File: src/rtl/cse_bubble_pkg.sv
// Shared definitions for the fetch stage: branch-unit instruction IDs and fetch FSM states.
// Latency: n/a (declarations only).
// Backpressure: n/a.
package cse_bubble_pkg;

  // Conditional branches: taken when the branch unit output is non-zero.
  localparam logic [31:0] ID_BEQ  = 32'd15;
  localparam logic [31:0] ID_BNE  = 32'd16;
  localparam logic [31:0] ID_BGT  = 32'd17;
  localparam logic [31:0] ID_BGTE = 32'd18;
  localparam logic [31:0] ID_BLE  = 32'd19;
  localparam logic [31:0] ID_BLEQ = 32'd20;
  // Unconditional jumps: branch unit output is the absolute target.
  localparam logic [31:0] ID_J    = 32'd21;
  localparam logic [31:0] ID_JR   = 32'd22;
  localparam logic [31:0] ID_JAL  = 32'd23;

  typedef enum logic [1:0] {
    ST_FETCH   = 2'd0,  // request outstanding (or about to be issued)
    ST_PRESENT = 2'd1,  // holding an instruction for decode
    ST_HALT    = 2'd2   // stopped by the branch unit warning; exit only via reset
  } fetch_state_t;

endpackage

File: src/rtl/fetch_unit_if.sv
// Bundle of the fetch stage buses: instruction memory, decode output, branch result, link write.
// Latency: n/a (wiring only).
// Backpressure: imem uses req/ack, decode uses valid/ready; branch and link are unthrottled pulses.
// Ports: master = fetch_unit side, slave = memory/decode/branch environment side.
interface fetch_unit_if #(
  parameter int ADDR_W = 32
);
  logic              imem_req;
  logic [ADDR_W-1:0] imem_addr;
  logic              imem_ack;
  logic [31:0]       imem_rdata;

  logic              if_valid;
  logic              if_ready;
  logic [ADDR_W-1:0] if_pc;
  logic [31:0]       if_ir;

  logic              br_valid;
  logic [31:0]       br_id;
  logic [ADDR_W-1:0] br_pc;
  logic [31:0]       br_out;
  logic              br_warn;

  logic              lnk_valid;
  logic [ADDR_W-1:0] lnk_addr;
  logic              halted;

  modport master (
    output imem_req, imem_addr, if_valid, if_pc, if_ir, lnk_valid, lnk_addr, halted,
    input  imem_ack, imem_rdata, if_ready, br_valid, br_id, br_pc, br_out, br_warn
  );

  modport slave (
    input  imem_req, imem_addr, if_valid, if_pc, if_ir, lnk_valid, lnk_addr, halted,
    output imem_ack, imem_rdata, if_ready, br_valid, br_id, br_pc, br_out, br_warn
  );
endinterface

File: src/rtl/fetch_unit_branch_resolve.sv
// Decodes a resolved branch-unit result into taken / target / link-write.
// Latency: combinational.
// Backpressure: none.
// Ports: i_id, i_pc, i_out in; o_taken, o_target, o_is_link out.
module branch_resolve
  import cse_bubble_pkg::*;
#(
  parameter int ADDR_W = 32
) (
  input  logic [31:0]       i_id,
  input  logic [ADDR_W-1:0] i_pc,
  input  logic [31:0]       i_out,
  output logic              o_taken,
  output logic [ADDR_W-1:0] o_target,
  output logic              o_is_link
);

  always_comb begin
    o_taken   = 1'b0;
    o_target  = ADDR_W'(i_out);
    o_is_link = 1'b0;
    if (i_id >= ID_BEQ && i_id <= ID_BLEQ) begin
      // PC-relative from the following instruction; wraps silently.
      o_taken  = (i_out != 32'd0);
      o_target = i_pc + ADDR_W'(1) + ADDR_W'(i_out);
    end else if (i_id >= ID_J && i_id <= ID_JAL) begin
      o_taken   = 1'b1;
      o_is_link = (i_id == ID_JAL);
    end
  end

endmodule

File: src/rtl/fetch_unit.sv
// PC sequencer: fetches words over req/ack, presents {pc, ir} to decode, redirects on resolved branches.
// Latency: ack edge -> if_valid next cycle; accept edge -> next imem_req next cycle; redirect -> new address next cycle.
// Backpressure: holds if_valid/if_pc/if_ir stable while if_ready is low; never issues a fetch while presenting.
// Ports: clk, reset (sync, active-low), bus (fetch_unit_if.master).
module fetch_unit
  import cse_bubble_pkg::*;
#(
  parameter int              ADDR_W   = 32,
  parameter logic [ADDR_W-1:0] RESET_PC = '0
) (
  input  logic         clk,
  input  logic         reset,
  fetch_unit_if.master bus
);

  fetch_state_t      r_state;
  logic [ADDR_W-1:0] r_pc;
  logic              r_drop;
  logic              r_imem_req;
  logic [ADDR_W-1:0] r_imem_addr;
  logic              r_if_valid;
  logic [ADDR_W-1:0] r_if_pc;
  logic [31:0]       r_if_ir;
  logic              r_lnk_valid;
  logic [ADDR_W-1:0] r_lnk_addr;
  logic              r_halted;

  logic              w_taken;
  logic [ADDR_W-1:0] w_target;
  logic              w_is_link;
  logic              w_active;
  logic              w_redirect;
  logic              w_warn;

  branch_resolve #(.ADDR_W(ADDR_W)) u_resolve (
    .i_id      (bus.br_id),
    .i_pc      (bus.br_pc),
    .i_out     (bus.br_out),
    .o_taken   (w_taken),
    .o_target  (w_target),
    .o_is_link (w_is_link)
  );

  // Once halted, branch results are ignored entirely.
  assign w_active   = (r_state != ST_HALT);
  assign w_redirect = bus.br_valid & ~bus.br_warn & w_taken & w_active;
  assign w_warn     = bus.br_valid & bus.br_warn & w_active;

  always_ff @(posedge clk) begin
    if (!reset) begin
      r_state     <= ST_FETCH;
      r_pc        <= RESET_PC;
      r_drop      <= 1'b0;
      r_imem_req  <= 1'b0;
      r_imem_addr <= '0;
      r_if_valid  <= 1'b0;
      r_if_pc     <= '0;
      r_if_ir     <= '0;
      r_lnk_valid <= 1'b0;
      r_lnk_addr  <= '0;
      r_halted    <= 1'b0;
    end else begin
      r_lnk_valid <= bus.br_valid & ~bus.br_warn & w_is_link & w_active;
      if (bus.br_valid & ~bus.br_warn & w_is_link & w_active) begin
        r_lnk_addr <= bus.br_pc + ADDR_W'(1);
      end

      if (w_warn) begin
        // An outstanding request must still complete; its data is thrown away.
        r_state    <= ST_HALT;
        r_halted   <= 1'b1;
        r_if_valid <= 1'b0;
        r_imem_req <= r_imem_req & ~bus.imem_ack;
      end else begin
        case (r_state)
          ST_FETCH: begin
            if (!r_imem_req) begin
              // Only reached straight out of reset.
              r_imem_req  <= 1'b1;
              r_imem_addr <= w_redirect ? w_target : r_pc;
              if (w_redirect) r_pc <= w_target;
            end else if (bus.imem_ack) begin
              if (r_drop || w_redirect) begin
                // Wrong-path data: discard and re-request from the live pc.
                r_drop      <= 1'b0;
                r_imem_addr <= w_redirect ? w_target : r_pc;
                if (w_redirect) r_pc <= w_target;
              end else begin
                r_if_ir    <= bus.imem_rdata;
                r_if_pc    <= r_imem_addr;
                r_pc       <= r_pc + ADDR_W'(1);
                r_imem_req <= 1'b0;
                r_if_valid <= 1'b1;
                r_state    <= ST_PRESENT;
              end
            end else if (w_redirect) begin
              // Address must stay stable until ack; remember to drop that data.
              r_pc   <= w_target;
              r_drop <= 1'b1;
            end
          end

          ST_PRESENT: begin
            if (w_redirect) begin
              // Redirect beats a simultaneous accept: the presented instruction is killed.
              r_if_valid  <= 1'b0;
              r_pc        <= w_target;
              r_imem_req  <= 1'b1;
              r_imem_addr <= w_target;
              r_state     <= ST_FETCH;
            end else if (bus.if_ready) begin
              r_if_valid  <= 1'b0;
              r_imem_req  <= 1'b1;
              r_imem_addr <= r_pc;
              r_state     <= ST_FETCH;
            end
          end

          ST_HALT: begin
            if (bus.imem_ack) r_imem_req <= 1'b0;
          end

          default: r_state <= ST_FETCH;
        endcase
      end
    end
  end

  assign bus.imem_req  = r_imem_req;
  assign bus.imem_addr = r_imem_addr;
  assign bus.if_valid  = r_if_valid;
  assign bus.if_pc     = r_if_pc;
  assign bus.if_ir     = r_if_ir;
  assign bus.lnk_valid = r_lnk_valid;
  assign bus.lnk_addr  = r_lnk_addr;
  assign bus.halted    = r_halted;

endmodule

File: src/flat_wrapper.sv
// flat-port wrapper written by rule: the top's interface ports become plain ports
module fetch_unit_flat import cse_bubble_pkg::*;
#(
  parameter int              ADDR_W   = 32,
  parameter logic [ADDR_W-1:0] RESET_PC = '0
)
  (clk, reset, bus_imem_req, bus_imem_addr, bus_if_valid, bus_if_pc, bus_if_ir, bus_lnk_valid, bus_lnk_addr, bus_halted, bus_imem_ack, bus_imem_rdata, bus_if_ready, bus_br_valid, bus_br_id, bus_br_pc, bus_br_out, bus_br_warn);
  fetch_unit_if #(.ADDR_W(ADDR_W)) bus_i ();
  input  logic clk;
  input  logic reset;
  output wire logic [$bits(bus_i.imem_req)-1:0] bus_imem_req;
  output wire logic [$bits(bus_i.imem_addr)-1:0] bus_imem_addr;
  output wire logic [$bits(bus_i.if_valid)-1:0] bus_if_valid;
  output wire logic [$bits(bus_i.if_pc)-1:0] bus_if_pc;
  output wire logic [$bits(bus_i.if_ir)-1:0] bus_if_ir;
  output wire logic [$bits(bus_i.lnk_valid)-1:0] bus_lnk_valid;
  output wire logic [$bits(bus_i.lnk_addr)-1:0] bus_lnk_addr;
  output wire logic [$bits(bus_i.halted)-1:0] bus_halted;
  input wire logic [$bits(bus_i.imem_ack)-1:0] bus_imem_ack;
  input wire logic [$bits(bus_i.imem_rdata)-1:0] bus_imem_rdata;
  input wire logic [$bits(bus_i.if_ready)-1:0] bus_if_ready;
  input wire logic [$bits(bus_i.br_valid)-1:0] bus_br_valid;
  input wire logic [$bits(bus_i.br_id)-1:0] bus_br_id;
  input wire logic [$bits(bus_i.br_pc)-1:0] bus_br_pc;
  input wire logic [$bits(bus_i.br_out)-1:0] bus_br_out;
  input wire logic [$bits(bus_i.br_warn)-1:0] bus_br_warn;
  assign bus_imem_req = bus_i.imem_req;
  assign bus_imem_addr = bus_i.imem_addr;
  assign bus_if_valid = bus_i.if_valid;
  assign bus_if_pc = bus_i.if_pc;
  assign bus_if_ir = bus_i.if_ir;
  assign bus_lnk_valid = bus_i.lnk_valid;
  assign bus_lnk_addr = bus_i.lnk_addr;
  assign bus_halted = bus_i.halted;
  assign bus_i.imem_ack = bus_imem_ack;
  assign bus_i.imem_rdata = bus_imem_rdata;
  assign bus_i.if_ready = bus_if_ready;
  assign bus_i.br_valid = bus_br_valid;
  assign bus_i.br_id = bus_br_id;
  assign bus_i.br_pc = bus_br_pc;
  assign bus_i.br_out = bus_br_out;
  assign bus_i.br_warn = bus_br_warn;
  fetch_unit #(.ADDR_W(ADDR_W), .RESET_PC(RESET_PC)) u_core (.clk(clk), .reset(reset), .bus(bus_i));
endmodule
File: config.mk
export PLATFORM = ihp-sg13g2
export DESIGN_NAME = fetch_unit_flat
export DESIGN_NICKNAME = d
export VERILOG_FILES = /design/src/rtl/cse_bubble_pkg.sv /design/src/rtl/fetch_unit_if.sv /design/src/rtl/fetch_unit_branch_resolve.sv /design/src/rtl/fetch_unit.sv /design/src/flat_wrapper.sv
export SDC_FILE = /design/constraint.sdc
export NUM_CORES = 1
export LEC_CHECK = 0
export BUFFER_PORTS_ARGS = -buffer_cell sg13g2_buf_4
export CAP_MARGIN = 20
export CORE_MARGIN = 20
export CORE_UTILIZATION = 26
export CTS_BUF_LIST = sg13g2_buf_4 sg13g2_buf_8 sg13g2_buf_16
export DETAILED_ROUTE_END_ITERATION = 7
export PLACE_DENSITY_LB_ADDON = 0.2
export SYNTH_ARGS = -nofsm -noshare
export SYNTH_HDL_FRONTEND = slang
export SYNTH_SLANG_ARGS = --single-unit
File: constraint.sdc
create_clock -name clk -period 6.6 [get_ports clk]
set_clock_uncertainty 0.2 [all_clocks]
set_input_delay 0.66 -clock clk [delete_from_list [all_inputs] [get_ports clk]]
set_output_delay 0.66 -clock clk [all_outputs]
set_load 0.1 [all_outputs]
## Yosys cells after proc, flatten, opt, wreduce, memory -nomap -nowiden

Index checks and enable logic that the tools add are counted.

| cells by class | value |
|---|---|
| mux-type cells | 40 |
| order comparisons | 4 |
| reductions and logical operators | 17 |
| eq/ne operators | 17 |
| $add $sub $neg | 3 |
| bitwise gates (word level) | 14 |

Operator list:

| kind | number |
|---|---|
| two-way mux 32 bit | 10 |
| case mux 32 bit (2 select lines) | 2 |
| adder 32 x 1 -> 32 bit (second input constant) | 2 |
| <= comparator 32 x 5 -> 1 bit (second input constant) | 2 |
| adder 32 bit | 1 |
| == test 32 x 5 -> 1 bit (second input constant) | 1 |
| greater-or-equal comparator 32 x 4 -> 1 bit (second input constant) | 1 |
| greater-or-equal comparator 32 x 5 -> 1 bit (second input constant) | 1 |
| nonzero test 32 bit | 1 |
| AND reduction 5 bit | 6 |
| two-way mux 1 bit | 19 |
| two-way mux 2 bit | 6 |
| inequality test 3 x 2 -> 1 bit (second input constant) | 4 |
| bitwise AND 1 bit | 8 |
| inequality test 2 x 1 -> 1 bit (second input constant) | 3 |
| inequality test 2 bit (second input constant) | 3 |
| inequality test 3 bit (second input constant) | 2 |
| inverter 1 bit | 6 |
| case mux 2 bit (3 select lines) | 1 |
| inequality test 4 x 2 -> 1 bit (second input constant) | 1 |
| nonzero test 2 bit | 2 |
| nonzero test 4 bit | 1 |
| inequality test 3 x 1 -> 1 bit (second input constant) | 1 |
| case mux 1 bit (3 select lines) | 1 |
| 9 further kinds | 10 |

| storage, ports and cells | value |
|---|---|
| output and inout bits | 132 |
| flip-flop bits (word level) | 167 |
| input port bits | 134 |

## Logic depth before layout (Yosys ltp)

Gate-level depths: netlist of run 1.

| depth | value |
|---|---|
| depth in word-level cells | 12 |
| gate-level depth with buffers | 22 |
| depth with buffers taken out | 15 |

## By module

Synthesis of run 1 repeated with hierarchy kept, for this count alone.

| unflattened totals | value |
|---|---|
| cells, all modules | 1415 |
| area total of the unflattened synthesis | 20329.7 um^2 |

Modules (own cells, without submodules):

| module | seq. area each (um^2) | area an instance (um^2) | cells each | times used |
|---|---|---|---|---|
| fetch_unit | 8181.1 | 16927.9 | 1075 | 1 |
| branch_resolve | 0.0 | 3401.8 | 340 | 1 |

## Worst setup path before layout of run 1

OpenSTA, ideal clock, no wires.

| path | value |
|---|---|
| path type | input-to-reg |
| start point | input port bus_br_pc[3] |
| end point | register u_core.r_imem_addr[28] (netlist: u_core.bus.imem_addr[28]) |
| path slack | 3310 ps |
| arrival | 2966 ps |
| setup time | 124 ps |
| buffers on the path | 7 |
| stages | 22 |
| path through | buf_16 -> and4_1 -> buf_8 -> and4_1 -> buf_2 -> and2_1 -> buf_2 -> o21ai_1 -> a21o_1 -> o21ai_1 -> buf_2 -> and4_1 -> buf_2 -> a22oi_1 -> or3_1 -> a21o_1 -> o21ai_1 -> buf_2 -> a21o_2 -> nand3_1 -> or4_1 -> a21oi_2 |

| between the ends | value |
|---|---|
| cells in the longest elaborated chain, start to end | 8 |
| elaborated cells on any way between the ends | 9 |

RTL lines:

| item | line | text |
|---|---|---|
| start, declared | flat_wrapper.sv:24 | `input wire logic [$bits(bus_i.br_pc)-1:0] bus_br_pc;` |
| adder 32 x 1 -> 32 bit * | fetch_unit_branch_resolve.sv:25 | `o_target = i_pc + ADDR_W'(1) + ADDR_W'(i_out);` |
| adder 32 bit * | fetch_unit_branch_resolve.sv:25 |  |
| two-way mux 32 bit * | fetch_unit_branch_resolve.sv:22 | `if (i_id >= ID_BEQ && i_id <= ID_BLEQ) begin` |
| two-way mux 32 bit | n/a |  |
| two-way mux 32 bit | fetch_unit.sv:83 | `if (r_drop \|\| w_redirect) begin` |
| two-way mux 32 bit | fetch_unit.sv:82 | `end else if (bus.imem_ack) begin` |
| two-way mux 32 bit | fetch_unit.sv:77 | `if (!r_imem_req) begin` |
| case mux 32 bit (2 select lines) * | fetch_unit.sv:75 | `case (r_state)` |
| end signal, assigned | fetch_unit.sv:80 | `r_imem_addr <= w_redirect ? w_target : r_pc;` |
| end signal, assigned | fetch_unit.sv:86 | `r_imem_addr <= w_redirect ? w_target : r_pc;` |
| end signal, assigned | fetch_unit.sv:109 | `r_imem_addr <= w_target;` |
| end, declared | fetch_unit.sv:20 | `logic [ADDR_W-1:0] r_imem_addr;` |

Mark *: on every way between the ends. The rest lies on a longest branch, timed or not. The select of a mux whose other input is x is not followed.
A chain may end at the register's enable or synchronous reset.

## Worst setup path in the final report of run 1

Same ends and word-level chain as after synthesis.

==> summary.md, run 1 <==
| Metric | Value |
|---|---|
| Post-synthesis sequential area ratio | 33.1% |
| Wire length on Metal4 | 2580 um |
| Startpoint types | input port |
| Hold_buf cts | 0 |
| Total Neg Setup Slack | 0 ns |
| Final Max Slew Viols | 0 |
| Routed Metal3 length | 34700 um |
| Total CTS buffers | 49 |
| FF+latch count, synth | 167 |
| Clock power frac | 44.6% |
| Ports | 266 |
| RSZ-0062 raised after global routing | no |
| Worst hold path class | reg -> reg |
| CTS resizes | 0 |
| Die H | 348 um |
| Hold Slack | 0.0968 ns |
| Crit path from | bus_br_pc[3] |
| VDD IR max | 3.54 mV |
| Final Net Count | 2371 |
| CTS root buffer | buf_16 |
| DRC viols | 0 |
| Setup bufs post-CTS | 0 |
| Synthesized cell area | 24700 sq um |
| Starting DRT DRC Count | 830 |
| Most frequent cells in the layout | buf_4, o21ai_1, nand2_1 |
| Dpl hpwl | 58200 um |
| Well Taps | 0 |
| Min-delay src | u_core.bus.halted |
| Relative slew slack | 80.1% |
| Sequential Power Share | 41.7% |
| GR Util Metal3 | 13.5% |
| Drt wl/cell | 31.3 um |
| Total grt overflow | 0 |
| GRT Metal2 Usage | 16.7% |
| CTS max path bufs | 3 |
| Fin. Hold Viols | 0 |
| Gr busiest metal | Metal2 |
| Static Leakage | 4.05 uW |
| Antenna Nets Post-Route | 0 |
| Syn Inst Count | 1867 |
| Status | finished with violations |
| Largest area contributor in the netlist | dfrbpq_1 |
| CTS tree | built |
| CP Capture Type | flip-flop |
| Slew @ Worst Pin | 0.500 ns |
| YS warnings | 1 |
| H-Tree Depth | 5 |
| CORE AREA | 93200 sq um |
| Violated checks | fanout limit |
| Endpoints failing setup | 0 |
| Logic gate share of total power | 13.7% |
| Count of cell types in the netlist | 38 |
| Gpl congestion | 0.527 |
| Reg-to-Reg Start | u_core.r_state[0] |
| Syn avg cell area | 13.2 sq um |
| Pint | 2650 uW |
| Total design power | 3400 uW |
| Rows | 80 |
| Crit path DAT | 3.96 ns |
| Die footprint | 121000 sq um |
| Largest net degree at the start of global routing | 17 |
| Pwr dens | 110 nW/um^2 |
| Maximum operating frequency | 0.252 GHz |
| Clock latency on the worst-skew pair | 0.31 ns |
| Antenna diode count | 0 |
| Sw frac | 21.9% |
| Worst Path Class, Setup | in -> reg |
| CTS clk-pin slew, worst paths | 0.02 ns |
| Max FO, Critical Path | 8 |
| Sink Count | 167 |
| First-pass GRT wire length | 104000 um |
| Via density | 6.17 |
| Initial antenna violation count | 0 |
| Final wirelength | 70100 um |
| Metal4 Use GR | 0.170% |
| Area share of the largest cell type after synthesis | 33.1% |
| Final period utilization | 60.1% |
| Most common library cell in the layout ignoring fill and taps | buf_4 |
| Die X | 348 um |
| Starting Density | 26.5% |
| Sw Pwr | 746 uW |
| Area growth, synth to finish | 24.9% |
| Drt pass-1 iters | 4 |
| Crit path time final | 3.97 ns |
| Max-fanout violation count | 1 |
| Detailed-route via count | 13.8k |
| Wl on Metal2 | 32800 um |
| Number of global-route vias before repair | 14.3k |
| PortBufs | 265 |
| Top cells by area, synth | dfrbpq_1, o21ai_1, buf_1 |
| Tot GR Track Use | 7.52% |
| Req. time, crit path | 6.59 ns |
| Max Cap Viol | 0 |
| Share of cells above drive strength 1 | 14.7% |
cells in the mapped netlist, drive strengths merged:
master	instances
buf	253
or4	4
tiehi	1
dfrbpq	167
nor2	166
inv	60
nor4	36
a221oi	32
and4	18
nor2b	21
or2	12
xor2	14
and3	22
mux2	80
o21ai	196
nand3b	9
nand2b	28
xnor2	75
or3	9
nand3	75
a21o	37
nand4	42
a21oi	125
a22oi	37
nor3	62
nand2	170
and2	116
per-layer routing:
| layer | up-vias | part of all wire [%] |
|---|---|---|
| Metal2 | 6341 | 47 |
| Metal5 | - | 0.031 |
| Metal3 | 403 | 49 |
| Metal4 | 3 | 3.7 |
| Metal1 | 7079 | - |
state kept, by name (all words and copies together) (netlist names), 2 cells and up:
register              flops
u_core.bus.imem_addr     32
u_core.bus.if_pc         32
u_core.bus.if_ir         32
u_core.r_state            2
u_core.r_pc              32
u_core.bus.lnk_addr      32
layout make-up:
cell class	count	area, sq um
timing repair buffer	406	4870
clock buffer	49	2220
sequential	167	8180
multi-input combinational	1386	14000
tie	167	1210
fill	6302	62300
clock inverter	7	38.1
inverter	60	327
path summary, 6_finish.rpt:
path              slack, ns  depth (start not counted)                        to
setup / recovery       2.63                         18  u_core.bus.imem_addr[28]
hold / removal          0.1                          2         u_core.bus.halted
setup reg to reg       3.53                         12       u_core.bus.if_pc[4]
hold reg to reg         0.1                          2         u_core.bus.halted
per-stage QoR:
| step | util [%] | cells | worst slack, ns | instance area (sq um) |
|---|---|---|---|---|
| after floorplan | - | 2033 | 3.31 | 25900 |
| after global placement | 30.7 | 2186 | 2.49 | 28600 |
| after detailed placement | 30.7 | 2186 | 2.40 | 28600 |
| after CTS | 33.2 | 2242 | 2.76 | 30900 |
| after global routing | 33.2 | 2242 | 2.45 | 30900 |
| final | 33.2 | 2242 | 2.63 | 30900 |
logic make-up after synthesis:
family | count (synthesis) | share of synthesized area [%]
xor gates and xnor gates | 89 | 5.22
and+or+nand+nor | 790 | 28.5
DFF | 167 | 33.1
buffers and inverters | 313 | 10.1
other | 1 | 0.0293
muxes | 80 | 5.87
AOI/OAI and AO/OA | 427 | 17.2
critical path: stages:
cell and delay [ns]:
buf_4 0.07, buf_1 0.17, and4_1 0.28, nand4_1 0.45, nor3_2 0.26, buf_1 0.21
xnor2_1 0.21, a221oi_1 0.17, nand3b_1 0.20, nand4_1 0.10, a22oi_1 0.08, or3_1 0.19
a21o_1 0.15, o21ai_1 0.20, a21o_2 0.16, nand3_1 0.10, or4_1 0.24, a21oi_2 0.06
power groups by stage:
stage	registers (uW)	logic, uW	clock network, uW
3_5_place_dp	1430	464	0
3_3_place_gp	1430	463	0
4_1_cts	1420	465	1550
6_report	1420	466	1520
5_1_grt	1420	509	1600
2_1_floorplan	1490	256	0
Power figures use the tool's default switching activity.
==> inputs of run 2 (changes only) <==
clock period = 4 ns   (was 6.6 ns; I/O delays follow)
==> run 2 against run 1 <==
Register-to-register slack lost 2.3 ns. Non-clock buffer count grew 10. Critical path depth shrank 1. Sequential share of layout area shrank 0.078 points. The run still ends with fanout limit unresolved. Setup slack lost 1.9 ns. Combinational power grew 65%.
==> summary.md, run 2 (synthesis gave the netlist of run 1 again) <==
| Metric | Value |
|---|---|
| Status | finished with violations |
| Violated checks | fanout limit |
| Final Max Slew Viols | 0 |
| Final period utilization | 82.9% |
| Starting DRT DRC Count | 686 |
| Sw frac | 21.9% |
| Antenna Nets Post-Route | 0 |
| Placed Area | 28700 sq um |
| Crit path DAT | 3.30 ns |
| Clock latency on the worst-skew pair | 0.31 ns |
| Routed Metal3 length | 34400 um |
| Final wirelength | 70100 um |
| Startpoint types | input port |
| Setup ws final | 0.683 ns |
| Worst hold path class | reg -> reg |
| RSZ-0062 raised after global routing | no |
| Static Leakage | 4.05 uW |
| CP Capture Type | flip-flop |
| Setup bufs post-CTS | 0 |
| Max FO, Critical Path | 8 |
| Crit path time final | 3.32 ns |
| Final Util | 33.3% |
| Wire length on Metal4 | 2160 um |
| Multi-input gate area | 14000 sq um |
| DRC viols | 0 |
| Logic gate share of total power | 13.7% |
| Dpl ws | 0.383 ns |
| CTS clk-pin slew, worst paths | 0.02 ns |
| Reg area | 8180 sq um |
| Post-route cell area | 31000 sq um |
| Most frequent cells in the layout | buf_4, o21ai_1, nand2_1 |
| Hold Slack | 0.0990 ns |
| Final Net Count | 2381 |
| CTS root buffer | buf_16 |
| Sw Pwr | 1230 uW |
| Initial antenna violation count | 0 |
| CTS max path bufs | 3 |
| Antenna diode count | 0 |
| Die H | 348 um |
| CP cell instances | buf_4 -> buf_1 -> inv_1 -> nor2_1 -> o21ai_1 -> a221oi_1 -> a221oi_1 -> nor4_2 -> or3_1 -> a22oi_1 -> or3_1 -> a21o_1 -> o21ai_1 -> a21o_2 -> nand3_1 -> or4_1 -> a21oi_2 |
| Ports | 266 |
| Dpl hpwl | 58200 um |
| Max-fanout violation count | 1 |
| Share of cells above drive strength 1 | 14.9% |
| CTS tree | built |
| Slew @ Worst Pin | 0.481 ns |
| First-pass GRT wire length | 104000 um |
| Die footprint | 121000 sq um |
| Number of global-route vias before repair | 14.1k |
| Max Cap Viol | 0 |
| Slowest cell delay on critical path | 0.32 ns |
| Clock power frac | 44.6% |
| Drt wl/cell | 31.1 um |
| Total CTS buffers | 49 |
| CORE AREA | 93200 sq um |
| Pint | 4380 uW |
| Most common library cell in the layout ignoring fill and taps | buf_4 |
| Die X | 348 um |
| Largest net degree at the start of global routing | 17 |
| Hold_buf cts | 0 |
| Endpoints failing setup | 0 |
| Area growth, synth to finish | 25.3% |
| Well Taps | 0 |
| Maximum operating frequency | 0.302 GHz |
| Sink Count | 167 |
| H-Tree Depth | 5 |
| Rows | 80 |
| Fin. Hold Viols | 0 |
| Relative slew slack | 80.8% |
| PortBufs | 265 |
| Total Neg Setup Slack | 0 ns |
| Wl on Metal2 | 33500 um |
| CTS resizes | 0 |
| Starting Density | 26.5% |
| Total grt overflow | 0 |
| Req. time, crit path | 3.99 ns |
| Worst Path Class, Setup | in -> reg |
| Slowest stage cell, crit path | a221oi_1 |
| VDD IR max | 3.36 mV |
| Detailed-route via count | 13.8k |
| Drt pass-1 iters | 5 |
| Gpl congestion | 0.526 |
| Via density | 6.12 |
| Sequential Power Share | 41.7% |
| Number of fillers in the final layout | 6256 |
| Pwr dens | 181 nW/um^2 |
| Tot GR Track Use | 7.49% |
-- run 2: changes by cell type in the layout (fill, tap and decap cells not counted) --
cell	change
buf_2	+6
buf_4	+1
buf_1	+3
-- run 2: power groups by stage --
stage	clock network, uW	logic [uW]	registers [uW]
floorplan	0	423	2470
global placement	0	765	2360
detailed placement	0	768	2360
CTS	2560	771	2340
global route	2640	841	2340
finish	2500	771	2340
-- run 2: final cells by class --
cell class                      count  share of cell area (%)
Multi-Input combinational cell   1386                    45.3
Sequential cell                   167                    26.4
Timing Repair Buffer              416                    16.0
Clock buffer                       49                    7.17
Tie cell                          167                    3.91
Inverter                           60                    1.05
Clock inverter                      7                   0.123
-- run 2: through the flow --
stage / power (uW) / std cells
after floorplan: 2890 / 2033
final: 5610 / 2252
after global placement: 3120 / 2196
after global routing: 5820 / 2252
after CTS: 5670 / 2252
after detailed placement: 3130 / 2196
-- run 2: path summary, 6_finish.rpt --
path                                         from                  endpoint  slack, ns  cells after the start
worst max-delay path                 bus_br_pc[2]  u_core.bus.imem_addr[28]       0.68                     17
worst min-delay path            u_core.bus.halted         u_core.bus.halted        0.1                      2
worst max register to register     u_core.r_pc[0]           u_core.r_pc[30]       1.19                     13
worst min register to register  u_core.bus.halted         u_core.bus.halted        0.1                      2
-- run 2: worst max-delay path, delay by kind of cell --
kind / cells / cell delay, ns
buffers and inverters: 3 / 0.35
AO/OA/AOI/OAI: 8 / 1.29
AND/OR/NAND/NOR: 6 / 1.26
-- run 2: layer usage --
layer / up-vias / share of wire, % / GRT usage [%]
Metal5: - / 0.056 / 0
Metal4: 9 / 3.1 / 0.0104
Metal3: 355 / 49 / 13.3
Metal2: 6325 / 48 / 16.9
Metal1: 7104 / - / -
